--- config.mk ---
export PLATFORM = asap7
export DESIGN_NAME = fifo_rr_arbiter
export DESIGN_NICKNAME = d
export VERILOG_FILES = /design/src/rtl/fifo_rr_arbiter.sv
export SDC_FILE = /design/constraint.sdc
export NUM_CORES = 1
export LEC_CHECK = 0
export BUFFER_PORTS_ARGS = -buffer_cell BUFx2_ASAP7_75t_R
export CAP_MARGIN = 10
export CELL_PAD_IN_SITES_DETAIL_PLACEMENT = 1
export CELL_PAD_IN_SITES_GLOBAL_PLACEMENT = 1
export CORE_ASPECT_RATIO = 0.8
export CORE_MARGIN = 3
export CORE_UTILIZATION = 36
export CORNER = TC
export DETAILED_ROUTE_END_ITERATION = 10
export PLACE_DENSITY_LB_ADDON = 0.1
export SYNTH_ARGS = -nofsm -noshare
export SYNTH_HDL_FRONTEND = slang
export SYNTH_SLANG_ARGS = --single-unit
--- constraint.sdc ---
# times in ps, capacitances in fF
create_clock -name clk -period 345 [get_ports clk]
set_clock_uncertainty 10 [all_clocks]
set_input_delay 0 -clock clk [delete_from_list [all_inputs] [get_ports clk]]
set_output_delay 0 -clock clk [all_outputs]
set_load 2 [all_outputs]
--- src/rtl/fifo_rr_arbiter.sv ---
// Round-robin drain of N_IN input FIFOs into one output FIFO, up to MAX_BURST items per grant.
// Latency: 1 cycle from IDLE to grant; each item moves head->output in the same cycle it is popped.
// Backpressure: out_full freezes the owner in place (grant kept, burst count held, no strobes).
//
// Ports: clk, reset (synchronous, active-low); enable allows new grants; in_empty/in_item are
// the input FIFO flags and head items (input i at [i*DATA_W +: DATA_W]); in_read pops one input;
// out_full/out_item/out_write face the output FIFO; grant_valid/grant_idx expose the owner;
// xfer_count counts every transfer and wraps.
module fifo_rr_arbiter #(
  parameter int N_IN      = 4,
  parameter int DATA_W    = 16,
  parameter int MAX_BURST = 4,
  parameter int routerid  = -1
) (
  input  logic                       clk,
  input  logic                       reset,
  input  logic                       enable,
  input  logic [N_IN-1:0]            in_empty,
  input  logic [N_IN*DATA_W-1:0]     in_item,
  output logic [N_IN-1:0]            in_read,
  input  logic                       out_full,
  output logic [DATA_W-1:0]          out_item,
  output logic                       out_write,
  output logic                       grant_valid,
  output logic [$clog2(N_IN)-1:0]    grant_idx,
  output logic [15:0]                xfer_count
);

  localparam int IDX_W = $clog2(N_IN);
  localparam logic [7:0] LAST_BEAT = 8'(MAX_BURST - 1);

  // Elaboration-time guards on the parameter ranges the block is built for.
  if (N_IN < 2 || N_IN > 16) begin : g_bad_n_in
    $error("fifo_rr_arbiter: N_IN must be 2..16");
  end
  if (MAX_BURST < 1 || MAX_BURST > 255) begin : g_bad_burst
    $error("fifo_rr_arbiter: MAX_BURST must be 1..255");
  end
  if (routerid < -1) begin : g_bad_id
    $error("fifo_rr_arbiter: routerid must be -1 (unassigned) or a non-negative id");
  end

  typedef enum logic [0:0] {IDLE, HOLD} state_e;

  state_e             state_q,      state_d;
  logic [IDX_W-1:0]   rr_ptr_q,     rr_ptr_d;
  logic [IDX_W-1:0]   grant_idx_q,  grant_idx_d;
  logic [7:0]         burst_cnt_q,  burst_cnt_d;
  logic [15:0]        xfer_count_q, xfer_count_d;

  logic               any_req;
  logic [N_IN-1:0]    req_rot;
  logic [IDX_W:0]     win_off;
  logic [IDX_W:0]     win_sum;
  logic [IDX_W-1:0]   winner;
  logic               owner_empty;
  logic [DATA_W-1:0]  owner_item;
  logic [IDX_W-1:0]   ptr_after_owner;
  logic               xfer;

  // Winner search: rotate the request vector so rr_ptr sits at bit 0, take the lowest set
  // bit as an offset, then add the offset back modulo N_IN (N_IN need not be a power of 2).
  always_comb begin
    any_req = |(~in_empty);
    req_rot = N_IN'({~in_empty, ~in_empty} >> rr_ptr_q);
    win_off = '0;
    for (int k = N_IN - 1; k >= 0; k--) begin
      if (req_rot[k]) win_off = (IDX_W + 1)'(k);
    end
    win_sum = {1'b0, rr_ptr_q} + win_off;
    if (win_sum >= (IDX_W + 1)'(N_IN)) win_sum = win_sum - (IDX_W + 1)'(N_IN);
    winner = win_sum[IDX_W-1:0];
  end

  // Owner-side view: flag and head item of the input currently granted.
  always_comb begin
    owner_empty = 1'b1;
    owner_item  = '0;
    for (int i = 0; i < N_IN; i++) begin
      if (grant_idx_q == IDX_W'(i)) begin
        owner_empty = in_empty[i];
        owner_item  = in_item[i*DATA_W +: DATA_W];
      end
    end
    ptr_after_owner = (grant_idx_q == IDX_W'(N_IN - 1)) ? '0 : grant_idx_q + 1'b1;
  end

  // Next-state logic.
  always_comb begin
    state_d      = state_q;
    rr_ptr_d     = rr_ptr_q;
    grant_idx_d  = grant_idx_q;
    burst_cnt_d  = burst_cnt_q;
    xfer_count_d = xfer_count_q;
    grant_valid  = 1'b0;
    xfer         = 1'b0;
    case (state_q)
      IDLE: begin
        if (enable && any_req) begin
          grant_idx_d = winner;
          burst_cnt_d = '0;
          state_d     = HOLD;
        end
      end
      HOLD: begin
        grant_valid = 1'b1;
        xfer        = !owner_empty && !out_full;
        if (xfer) begin
          burst_cnt_d  = burst_cnt_q + 1'b1;
          xfer_count_d = xfer_count_q + 1'b1;
        end
        // An owner that ran dry releases on the following cycle without moving an item.
        if (owner_empty || (xfer && burst_cnt_q == LAST_BEAT)) begin
          state_d  = IDLE;
          rr_ptr_d = ptr_after_owner;
        end
      end
      default: state_d = IDLE;
    endcase
  end

  // Strobes are gated by reset so nothing is popped or pushed in a cycle being reset.
  always_comb begin
    in_read   = '0;
    out_write = 1'b0;
    out_item  = '0;
    if (xfer && reset) begin
      for (int i = 0; i < N_IN; i++) begin
        in_read[i] = (grant_idx_q == IDX_W'(i));
      end
      out_write = 1'b1;
      out_item  = owner_item;
    end
  end

  always_ff @(posedge clk) begin
    if (!reset) begin
      state_q      <= IDLE;
      rr_ptr_q     <= '0;
      grant_idx_q  <= '0;
      burst_cnt_q  <= '0;
      xfer_count_q <= '0;
    end else begin
      state_q      <= state_d;
      rr_ptr_q     <= rr_ptr_d;
      grant_idx_q  <= grant_idx_d;
      burst_cnt_q  <= burst_cnt_d;
      xfer_count_q <= xfer_count_d;
    end
  end

  assign grant_idx  = grant_idx_q;
  assign xfer_count = xfer_count_q;

endmodule
; ---- After elaboration in Yosys (flattened, before gate mapping)
; Cells that the tools add are included.
; Widths: inputs -> output; s select.
[op_classes]
addsub = 5
multipliers = 0
n_div = 0
magnitude_cmp = 1
eq_ne = 6
shift = 1
mux = 25
n_bitwise = 2
reduce_logical = 13
[op_table]
columns = operator, n
row1 = $mux 16, 5
row2 = $add 16x1->16 const B, 1
row3 = $mux 8, 2
row4 = $pmux 8 s2, 1
row5 = $mux 1, 9
row6 = $mux 3, 3
row7 = $add 8x1->8 const B, 1
row8 = $eq 8x2->1 const B, 1
row9 = $reduce_and 2->1, 4
row10 = $shr 8x2->4, 1
row11 = $mux 2, 3
row12 = $eq 2x2->1 const B, 2
row13 = $logic_and 1x1->1, 4
row14 = $mux 4, 1
row15 = $not 4->4, 1
row16 = $reduce_or 4->1, 1
row17 = $add 2x3->3, 1
row18 = $ge 3x3->1 const B, 1
row19 = $add 2x1->2 const B, 1
row20 = $eq 2x1->1 const B, 1
row21 = $logic_not 1->1, 2
row22 = $logic_not 2->1, 1
row23 = $ne 2x1->1 const B, 1
row24 = $ne 2x2->1 const B, 1
row25 = 4 further kinds, 4
[word_totals]
ff_bits = 29
latch_bits = 0
ramBits = 0
mem_bits_ro = 0
input_bits = 72
out_inout_bits = 40
mem_count = 0

; ---- Depth between registers and ports, before layout
; Gate-level depths: netlist of run 1.
[logic_depth]
ltp_word = 11
mapped_depth = 8

; ---- Least setup slack after synthesis of run 1
; OpenSTA, ideal clock, no wires.
[synth_path]
path_type = reg2reg
startpoint = register xfer_count_q[0], in the netlist xfer_count[0]
endpoint = register xfer_count_q[15], in the netlist xfer_count[15]
t_arrival_ps = 282.1
slack_ps = 38.0
stages_incl_launch_ff = 7
n_path_buf = 0
cell_sequence = DFFHQNx1 -> OR3x1 -> OR3x2 -> OR4x1 -> OR4x1 -> XNOR2x1 -> AND2x4
[synth_between]
elab_chain_cells = 1
[synth_lines]
columns = element, line_no
row1 = start: declaration, 49  ; logic [15:0] xfer_count_q, xfer_count_d;
row2 = start signal: assignment, 148  ; xfer_count_q <= xfer_count_d;
row3 = $add 16x1->16, 110  ; xfer_count_d = xfer_count_q + 1'b1;
; Every way passes these cells.
; A chain may end at the register's enable or synchronous reset.

; ---- Final worst setup path of run 1
[layout_path]
startpoint = register grant_idx_q[0], in the netlist grant_idx[0]
endpoint = output out_item[0]
[layout_between]
elab_chain_cells = 10
[layout_lines]
columns = element, line_no
row1 = start: declaration, 47  ; logic [IDX_W-1:0] grant_idx_q, grant_idx_d;
row2 = start signal: assignment, 146  ; grant_idx_q <= grant_idx_d;
row3 = $logic_not 2->1, 80  ; if (grant_idx_q == IDX_W'(i)) begin
row4 = $mux 1 (4 in series), 80
row5 = $logic_not 1->1, 107  ; xfer = !owner_empty && !out_full;
row6 = $logic_and 1x1->1, 107
row7 = $mux 1, 97  ; case (state_q)
row8 = $logic_and 1x1->1, 127  ; if (xfer && reset) begin
row9 = $mux 16 *, 127
row10 = end: declaration, 22  ; output logic [DATA_W-1:0] out_item,
; Every way passes the cells marked *; elsewhere a longest branch is shown, timed or not.

==> impl_metrics.json, run 1 <==
{
  "diodes": 0,
  "vias": 3249,
  "syn_inst": 318,
  "syn-cell-area_um2": 33.9,
  "critPathCaptureType": "output pin",
  "port_buffers": 111,
  "drt_iter0_drc": 50,
  "rsz0062_at_grt": "no",
  "drt.antenna.violating_nets": 0,
  "cts_buffer_depth": 2,
  "wl_m3_um": 466,
  "drt_wl_total_mm": 1.15,
  "min_path_type": "input pin to flip-flop",
  "gp_congestion": 0.522,
  "hold_slack_ps": 0.310,
  "leakagePower_uw": 0.0453,
  "gr-total-overflow": 0,
  "cts_buffers": 5,
  "routedWlPerCell_um": 2.31,
  "relSlewSlack_pct": 70.8,
  "cap_violations": 0,
  "cp-start-kind": "flip-flop",
  "synth.avg_cell_area_um2": 0.107,
  "setup_viol": 0,
  "num-fill-cells": 736,
  "grt_pass1_wl_mm": 1.69,
  "io_pins": 112,
  "nets": 505,
  "period_minus_slack_ps": 332,
  "synth_nets": 390,
  "ys_warn_count": 1,
  "synthArstFlopShare_pct": 0,
  "maxSlewViolCount": 0,
  "required_ps": 335,
  "dpl.hpwl_um": 935,
  "remaining_drc_errors": 0,
  "area_growth_syn_to_layout_pct": 33.0,
  "drive_above_1_share_pct": 53.7,
  "worst_pin_slew_ps": 93.3,
  "core_um2": 90.4,
  "dieArea_um2": 247,
  "fp.dieH_um": 14.7,
  "final_area_um2": 45.1,
  "ys_types": 25,
  "yosysSeqAreaShare_pct": 25.0,
  "irDropWorstVdd_mv": 3.36,
  "cts_max_level": 2,
  "outcome": "completed",
  "placed_cell_area_um2": 43.3,
  "track_usage_pct": 5.34,
  "die_w_um": 16.8,
  "setup_tns_ps": 0,
  "ys_ff_latch": 29,
  "clk_latency_ps": 54,
  "cp.arrival_ps": 322,
  "max_freq_mhz": 3010,
  "path_max_fanout": 21,
  "start_util_pct": 37.5,
  "wl_m2_um": 419,
  "hold_viol": 0,
  "clk_pin_slew_ps": 20,
  "wl_m4_um": 126,
  "crit_type": "flip-flop to output pin",
  "cts_tree": "built",
  "cts-root-buf": "BUFx4",
  "grt_pass1_vias": 3132,
  "p_per_area_mw_per_mm2": 6310,
  "drtPass1Iterations": 4,
  "rows": 31,
  "fin_crit_sh_pct": 96.2,
  "via_per_inst": 6.55,
  "grt_max_degree": 38,
  "clkSinkCount": 29,
  "synth_flop_cell": "DFFHQNx1"
}
[metrics by stage]
stage | setup WS [ps] | total power (uW) | util [%] | cells
after floorplan | 38.0 | 175 | - | 318
after global placement | 38.4 | 197 | 47.9 | 481
after detailed placement | 34.5 | 198 | 47.9 | 481
after CTS | 1.87 | 284 | 49.2 | 491
after global routing | 2.48 | 295 | 49.9 | 496
final | 13.2 | 285 | 49.9 | 496
[Yosys cell counts (all sizes together), types with 7 or more instances]
cell    instances  area [um^2]
AO21           44         3.85
AND2           39         3.47
INV            38         1.66
DFFHQN         29         8.46
AND3           24         2.10
OA211          23         2.68
BUF            20         1.46
OR2            19         1.66
NAND2          17         1.49
OR3            17         1.50
AND4           10         1.02
OA21            9        0.919
OR4             7        0.714
[worst max-delay path: stages, from the launching register on]
cell      delay, ps
DFFHQNx2         72
NAND2x1          13
OA211x2          41
OA21x2           35
AND2x6           33
OA211x2          43
BUFx2            23
[cell families (layout without fill, tap and decap cells)]
family	Yosys count	count (layout)	share of synthesized area, %
flops	29	29	25.0
buf+inv	58	174	9.21
compound gates	87	87	26.1
simple gates	138	138	36.8
xor+xnor	6	6	2.88
[per-layer routing]
metal | share of wire (%) | track usage [%] | up-vias
M7 | 0 | 0 | -
M6 | 0 | 0 | 0
M5 | 12 | 3.35 | 2
M4 | 11 | 3.17 | 97
M3 | 41 | 9.35 | 180
M2 | 37 | 10.5 | 1649
M1 | - | - | 1321
[flip-flops by register name (all words and copies together) (netlist names)]
| register | flops |
|---|---|
| burst_cnt_q | 8 |
| grant_idx | 2 |
| rr_ptr_q | 2 |
| state_q | 1 |
| xfer_count | 16 |
[what timing repair did]
action                                  in CTS  in global routing
setup buffers                                0                  4
hold buffers                                 2                  0
gates resized for setup                      4                  3
pin swaps                                    0                  1
endpoints found under the setup margin      16                 16
gates cloned                                 0                  1
hold endpoints to repair                     3                  0
[final cells by class]
type	instances	area (um^2)	share of cell area, %
Clock buffer	8	0.991	2.20
Inverter	38	1.66	3.69
Multi-Input combinational cell	231	22.4	49.7
Sequential cell	29	8.47	18.8
Tap cell	62	1.81	4.01
Timing Repair Buffer	128	9.74	21.6
[cell usage in the layout (no fill, tap or decap), types with 3 or more instances in the layout]
cell	count
BUFx2	114
AO21x1	44
INVx1	38
AND2x2	37
DFFHQNx1	28
AND3x1	24
OA211x2	23
OR2x2	19
NAND2x1	17
OR3x1	16
BUFx3	12
AND4x1	10
OA21x2	9
OR4x1	7
OAI21x1	6
BUFx4	6
XNOR2x2	4
BUFx10	3
[power breakdown]
part / internal (uW) / switching (uW) / leakage [uW] / total [uW]
Combinational: 51.5 / 39.8 / 0.0376 / 91.3
Sequential: 102 / 2.72 / 0.00642 / 105
Clock: 53.1 / 35.0 / 0.00128 / 88.1
[worst paths after layout]
path / to / start / cells past startpoint / slack [ps]
setup reg to reg: xfer_count[11]$_SDFFE_PN0P_ / grant_idx[0]$_SDFFE_PN0P_ / 7 / 37
hold / removal: burst_cnt_q[2]$_SDFFE_PN0P_ / reset / 3 / 0.3
setup / recovery: out_item[0] / grant_idx[0]$_SDFFE_PN0P_ / 6 / 13
hold reg to reg: xfer_count[12]$_SDFFE_PN0P_ / xfer_count[12]$_SDFFE_PN0P_ / 1 / 48
Note: power is estimated with default switching activity, not from simulation.
==> run 2: changes to the inputs <==
--- a/config.mk
+++ b/config.mk
@@ -9,7 +9,7 @@
 export CAP_MARGIN = 10
 export CELL_PAD_IN_SITES_DETAIL_PLACEMENT = 1
 export CELL_PAD_IN_SITES_GLOBAL_PLACEMENT = 1
-export CORE_ASPECT_RATIO = 0.8
+export CORE_ASPECT_RATIO = 0.7
 export CORE_MARGIN = 3
 export CORE_UTILIZATION = 36
 export CORNER = TC
==> constraint.sdc (replaced) <==
# times in ps, capacitances in fF
create_clock -name clk -period 370 [get_ports clk]
set_clock_uncertainty 10 [all_clocks]
set_input_delay 0 -clock clk [delete_from_list [all_inputs] [get_ports clk]]
set_output_delay 0 -clock clk [all_outputs]
set_load 2 [all_outputs]
==> run 2 against run 1 <==
Cell count fell by 2.2%. Worst hold slack improved by 6.4 ps. Global-route usage barely moved. Clock-buffer cell count did not move. Setup slack improved by 20 ps. Sequential share of layout area rose by 0.24 points. Routed wire length fell by 2.1%. Die area rose by 0.45%. Final area fell by 1.3%. Critical endpoint is now out_item[4]. Largest power group is now clock.
==> impl_metrics.json, run 2 (synthesis results as in run 1) <==
{
  "outcome": "completed",
  "relSlewSlack_pct": 60.5,
  "die_w_um": 17.6,
  "track_usage_pct": 5.34,
  "area_growth_syn_to_layout_pct": 31.3,
  "final_util_pct": 49.2,
  "maxSlewViolCount": 0,
  "cp.arrival_ps": 327,
  "gp_congestion": 0.518,
  "min_path_type": "input pin to flip-flop",
  "port_buffers": 111,
  "grt_pass1_vias": 3146,
  "core_um2": 90.5,
  "gr-total-overflow": 0,
  "fp.dieH_um": 14.1,
  "setup_tns_ps": 0,
  "dp_slack_ps": 46.6,
  "io_pins": 112,
  "hold_viol": 0,
  "drt_iter0_drc": 66,
  "vias": 3171,
  "cts_max_level": 2,
  "drtPass1Iterations": 2,
  "rsz0062_at_grt": "no",
  "dpl.hpwl_um": 921,
  "cts_setup_buffers": 0,
  "largest_register_ffs": 16,
  "cts_tree": "built",
  "drive_above_1_share_pct": 52.9,
  "setup_slack_ps": 32.9,
  "wl_m4_um": 146,
  "period_minus_slack_ps": 337,
  "clk_latency_ps": 56,
  "cts_buffer_depth": 2,
  "cts_buffers": 5,
  "start_util_pct": 37.4,
  "path_max_fanout": 21,
  "worst_pin_slew_ps": 126,
  "diodes": 0,
  "clk_pin_slew_ps": 21,
  "rows": 29,
  "irDropWorstVdd_mv": 2.73,
  "leakagePower_uw": 0.0441,
  "wl_m3_um": 430,
  "nets": 498,
  "cap_violations": 0,
  "dieArea_um2": 248,
  "grt_max_degree": 35,
  "routedWlPerCell_um": 2.31,
  "setup_viol": 0,
  "cts-root-buf": "BUFx4",
  "max_freq_mhz": 2970,
  "drt.antenna.violating_nets": 0,
  "wl_m2_um": 405,
  "fin_crit_sh_pct": 91.1,
  "final_common_cell": "BUFx2",
  "cp-start-kind": "flip-flop",
  "critPathCaptureType": "output pin",
  "remaining_drc_errors": 0,
  "drt_wl_total_mm": 1.12,
  "clkSinkCount": 29,
  "p_per_area_mw_per_mm2": 6520,
  "via_per_inst": 6.54,
  "grt_pass1_wl_mm": 1.67,
  "crit_type": "flip-flop to output pin",
  "required_ps": 360,
  "layout_common_cells": "116 x BUFx2, 44 x AO21x1, 38 x INVx1"
}
==> run 2: changes by cell type in the layout (fill, tap and decap cells not counted), sizes merged <==
cell,delta
BUF,-7
==> run 2: worst max-delay path, cell delays in order (launching register included) <==
cell      delay [ps]
DFFHQNx2          73
NAND2x1           12
OA211x2           40
OA21x2            39
AND2x4            35
OA211x2           44
BUFx2             23
==> run 2: timing repair <==
action	4_1_cts	5_1_grt
endpoints found under the setup margin	0	16
resized for setup	0	2
endpoints found under the hold margin	20	0
hold buffers	5	0
==> run 2: metrics by stage <==
stage | instances | hold WS [ps] | total power (uW) | cell area (um^2)
after floorplan | 318 | 10.1 | 163 | 33.9
after global placement | 472 | 42.5 | 183 | 42.7
after detailed placement | 472 | 41.9 | 183 | 42.7
after CTS | 485 | 5.25 | 292 | 44.4
after global routing | 485 | 7.36 | 301 | 44.5
final | 485 | 6.75 | 290 | 44.5
==> run 2: layout make-up <==
type / count / area, um^2
clock buffers: 8 / 1.36
fillers: 725 / 46.0
inverters: 38 / 1.66
multi-input cells: 231 / 22.4
flip-flops and latches: 29 / 8.47
well taps: 58 / 1.69
repair buffers: 121 / 8.95
==> run 2: path summary, 6_finish.rpt <==
check                           slack (ps)                     endpoint  cells past startpoint                        start
worst max-delay path                    33                  out_item[4]                      6    grant_idx[0]$_SDFFE_PN0P_
worst min-delay path                     7    grant_idx[1]$_SDFFE_PN0P_                      4                  in_empty[3]
worst min register to register          47  xfer_count[12]$_SDFFE_PN0P_                      1  xfer_count[12]$_SDFFE_PN0P_
worst max register to register          49  xfer_count[15]$_SDFFE_PN0P_                      6   xfer_count[0]$_SDFFE_PN0P_
==> run 2: where the power goes <==
| group | internal, uW | switching, uW | total [uW] | leakage (uW) |
|---|---|---|---|---|
| combinational | 45.5 | 36.0 | 81.6 | 0.0357 |
| clock | 73.7 | 36.5 | 110 | 0.00193 |
| sequential | 95.3 | 3.19 | 98.5 | 0.00642 |
| total | 215 | 75.7 | 290 | 0.0441 |
==> run 2: routing by layer <==
layer | GRT usage (%) | vias up | share of wire [%]
M5 | 3.55 | 0 | 12
M3 | 8.81 | 178 | 38
M4 | 3.27 | 93 | 13
M6 | 0 | 0 | 0
M7 | 0 | - | 0
M1 | - | 1307 | -
M2 | 10.9 | 1593 | 36
==> run 3: changes to the inputs <==
--- a/config.mk
+++ b/config.mk
@@ -5,7 +5,7 @@
 export SDC_FILE = /design/constraint.sdc
 export NUM_CORES = 1
 export LEC_CHECK = 0
-export BUFFER_PORTS_ARGS = -buffer_cell BUFx2_ASAP7_75t_R
+export BUFFER_PORTS_ARGS = -buffer_cell BUFx3_ASAP7_75t_R
 export CAP_MARGIN = 10
 export CELL_PAD_IN_SITES_DETAIL_PLACEMENT = 1
 export CELL_PAD_IN_SITES_GLOBAL_PLACEMENT = 1
==> run 3 against run 2 <==
Combinational power up 7.7%. Via count up 2.7%. Worst hold slack worse by 2.1 ps. Clock-buffer cell count unchanged. Non-clock buffer count up 2. Largest power group is now registers.
==> impl_metrics.json, run 3 (synthesis results as in run 1) <==
{
  "internal-power_uw": 196,
  "regArea_um2": 8.47,
  "largest_register_ffs": 16,
  "r2r_start": "xfer_count[0]$_SDFFE_PN0P_",
  "fp.dieH_um": 14.1,
  "cp-start-kind": "flip-flop",
  "max_freq_mhz": 2840,
  "dpl.hpwl_um": 935,
  "track_usage_pct": 5.52,
  "drive_above_1_share_pct": 53.1,
  "multi_input_comb_area_um2": 22.3,
  "diodes": 0,
  "outcome": "completed",
  "grt-busiest-layer": "M2",
  "final_common_cell": "BUFx3",
  "cts-root-buf": "BUFx4",
  "combinationalPowerShare_pct": 32.5,
  "relSlewSlack_pct": 70.9,
  "m4_usage_pct": 3.27,
  "hold_viol": 0,
  "dieArea_um2": 248,
  "grt_max_degree": 38,
  "io_pins": 112,
  "maxSlewViolCount": 0,
  "remaining_drc_errors": 0,
  "p_switching_uw": 74.0,
  "leakagePower_uw": 0.0486,
  "rows": 29,
  "cts_tree": "built",
  "min_from": "in_empty[3]",
  "fin_crit_sh_pct": 95.3,
  "clk_latency_ps": 55,
  "gp_congestion": 0.516,
  "grt_pass1_vias": 3132,
  "clkSinkCount": 29,
  "clk_pin_slew_ps": 20,
  "p_seq_share_pct": 36.5,
  "pwr-share-clk_pct": 31.0,
  "layout_common_cells": "114 x BUFx3, 44 x AO21x1, 38 x INVx1, 38 x AND2x2, 28 x DFFHQNx1",
  "dp_cells": 472,
  "hold_slack_ps": 4.68,
  "drtPass1Iterations": 4,
  "core_um2": 90.5,
  "stdcell_count": 487,
  "drt_wl_total_mm": 1.17,
  "use_m2_pct": 11.2,
  "area_growth_syn_to_layout_pct": 35.5,
  "setup_viol": 0,
  "critPathCaptureType": "output pin",
  "crit_type": "flip-flop to output pin",
  "path_max_fanout": 21,
  "worst_pin_slew_ps": 93.1,
  "cts_max_level": 2,
  "start_util_pct": 37.4,
  "grt_pass1_wl_mm": 1.73,
  "final_util_pct": 50.7,
  "cts_buffer_depth": 2,
  "rsz0062_at_grt": "no",
  "drt.antenna.violating_nets": 0,
  "routedWlPerCell_um": 2.39,
  "setup_tns_ps": 0,
  "cap_violations": 0,
  "startpoint": "grant_idx[0]$_SDFFE_PN0P_",
  "irDropWorstVdd_mv": 1.76,
  "gr-total-overflow": 0,
  "swShare_pct": 27.4,
  "vias": 3256,
  "m3_usage_pct": 9.45,
  "via_per_inst": 6.69,
  "nets": 500,
  "port_buffers": 111,
  "min_path_type": "input pin to flip-flop",
  "cts_buffers": 5,
  "cp.arrival_ps": 343,
  "drt_iter0_drc": 88,
  "required_ps": 360,
  "period_minus_slack_ps": 353,
  "die_w_um": 17.6,
  "p_per_area_mw_per_mm2": 5890,
  "num-fill-cells": 700
}
## run 3: per-layer routing
metal | wire length [um] | up-vias
M1 | - | 1311
M2 | 423 | 1687
M3 | 456 | 166
M4 | 143 | 92
M5 | 142 | 0
M6 | 0 | 0
M7 | 0 | -
## run 3: critical path, stage by stage, from the launching register on
cell and delay, ps:
DFFHQNx2 72, NAND2x1 12, OA211x2 40, OA21x2 39
AND2x2 46, OA211x2 53, BUFx3 22
## run 3: path summary, 6_finish.rpt
path	endpoint	slack, ps	cells past startpoint
worst max-delay path	out_item[2]	17	6
worst min-delay path	grant_idx[1]$_SDFFE_PN0P_	5	4
worst max register to register	xfer_count[15]$_SDFFE_PN0P_	50	6
worst min register to register	xfer_count[12]$_SDFFE_PN0P_	49	1
## run 3: area by class of cell
type,instances,share of cell area [%]
inverters,38,3.62
repair buffers,123,23.5
clock buffers,8,2.16
well taps,58,3.68
multi-input cells,231,48.6
flip-flops and latches,29,18.5
## run 3: repair_timing
| item | in CTS | in global routing |
|---|---|---|
| setup endpoints to repair | 0 | 16 |
| resized for setup | 0 | 5 |
| setup buffers | 0 | 0 |
| endpoints found under the hold margin | 24 | 0 |
| hold buffers | 7 | 0 |
## run 3: stage by stage
step	instance area (um^2)	worst slack (ps)	power (uW)
after floorplan	33.9	63.0	163
after global placement	44.3	53.2	188
after detailed placement	44.3	49.0	189
after CTS	45.8	3.13	272
after global routing	45.9	1.98	280
final	45.9	17.3	270
## run 3: power groups by stage
stage                     registers [uW]  logic [uW]  clock network [uW]
after floorplan                      101        61.4                   0
after global placement               102        86.0                   0
after detailed placement             102        86.8                   0
after CTS                           98.4        88.5                84.8
after global routing                98.8        92.8                88.3
final                               98.6        87.9                83.8
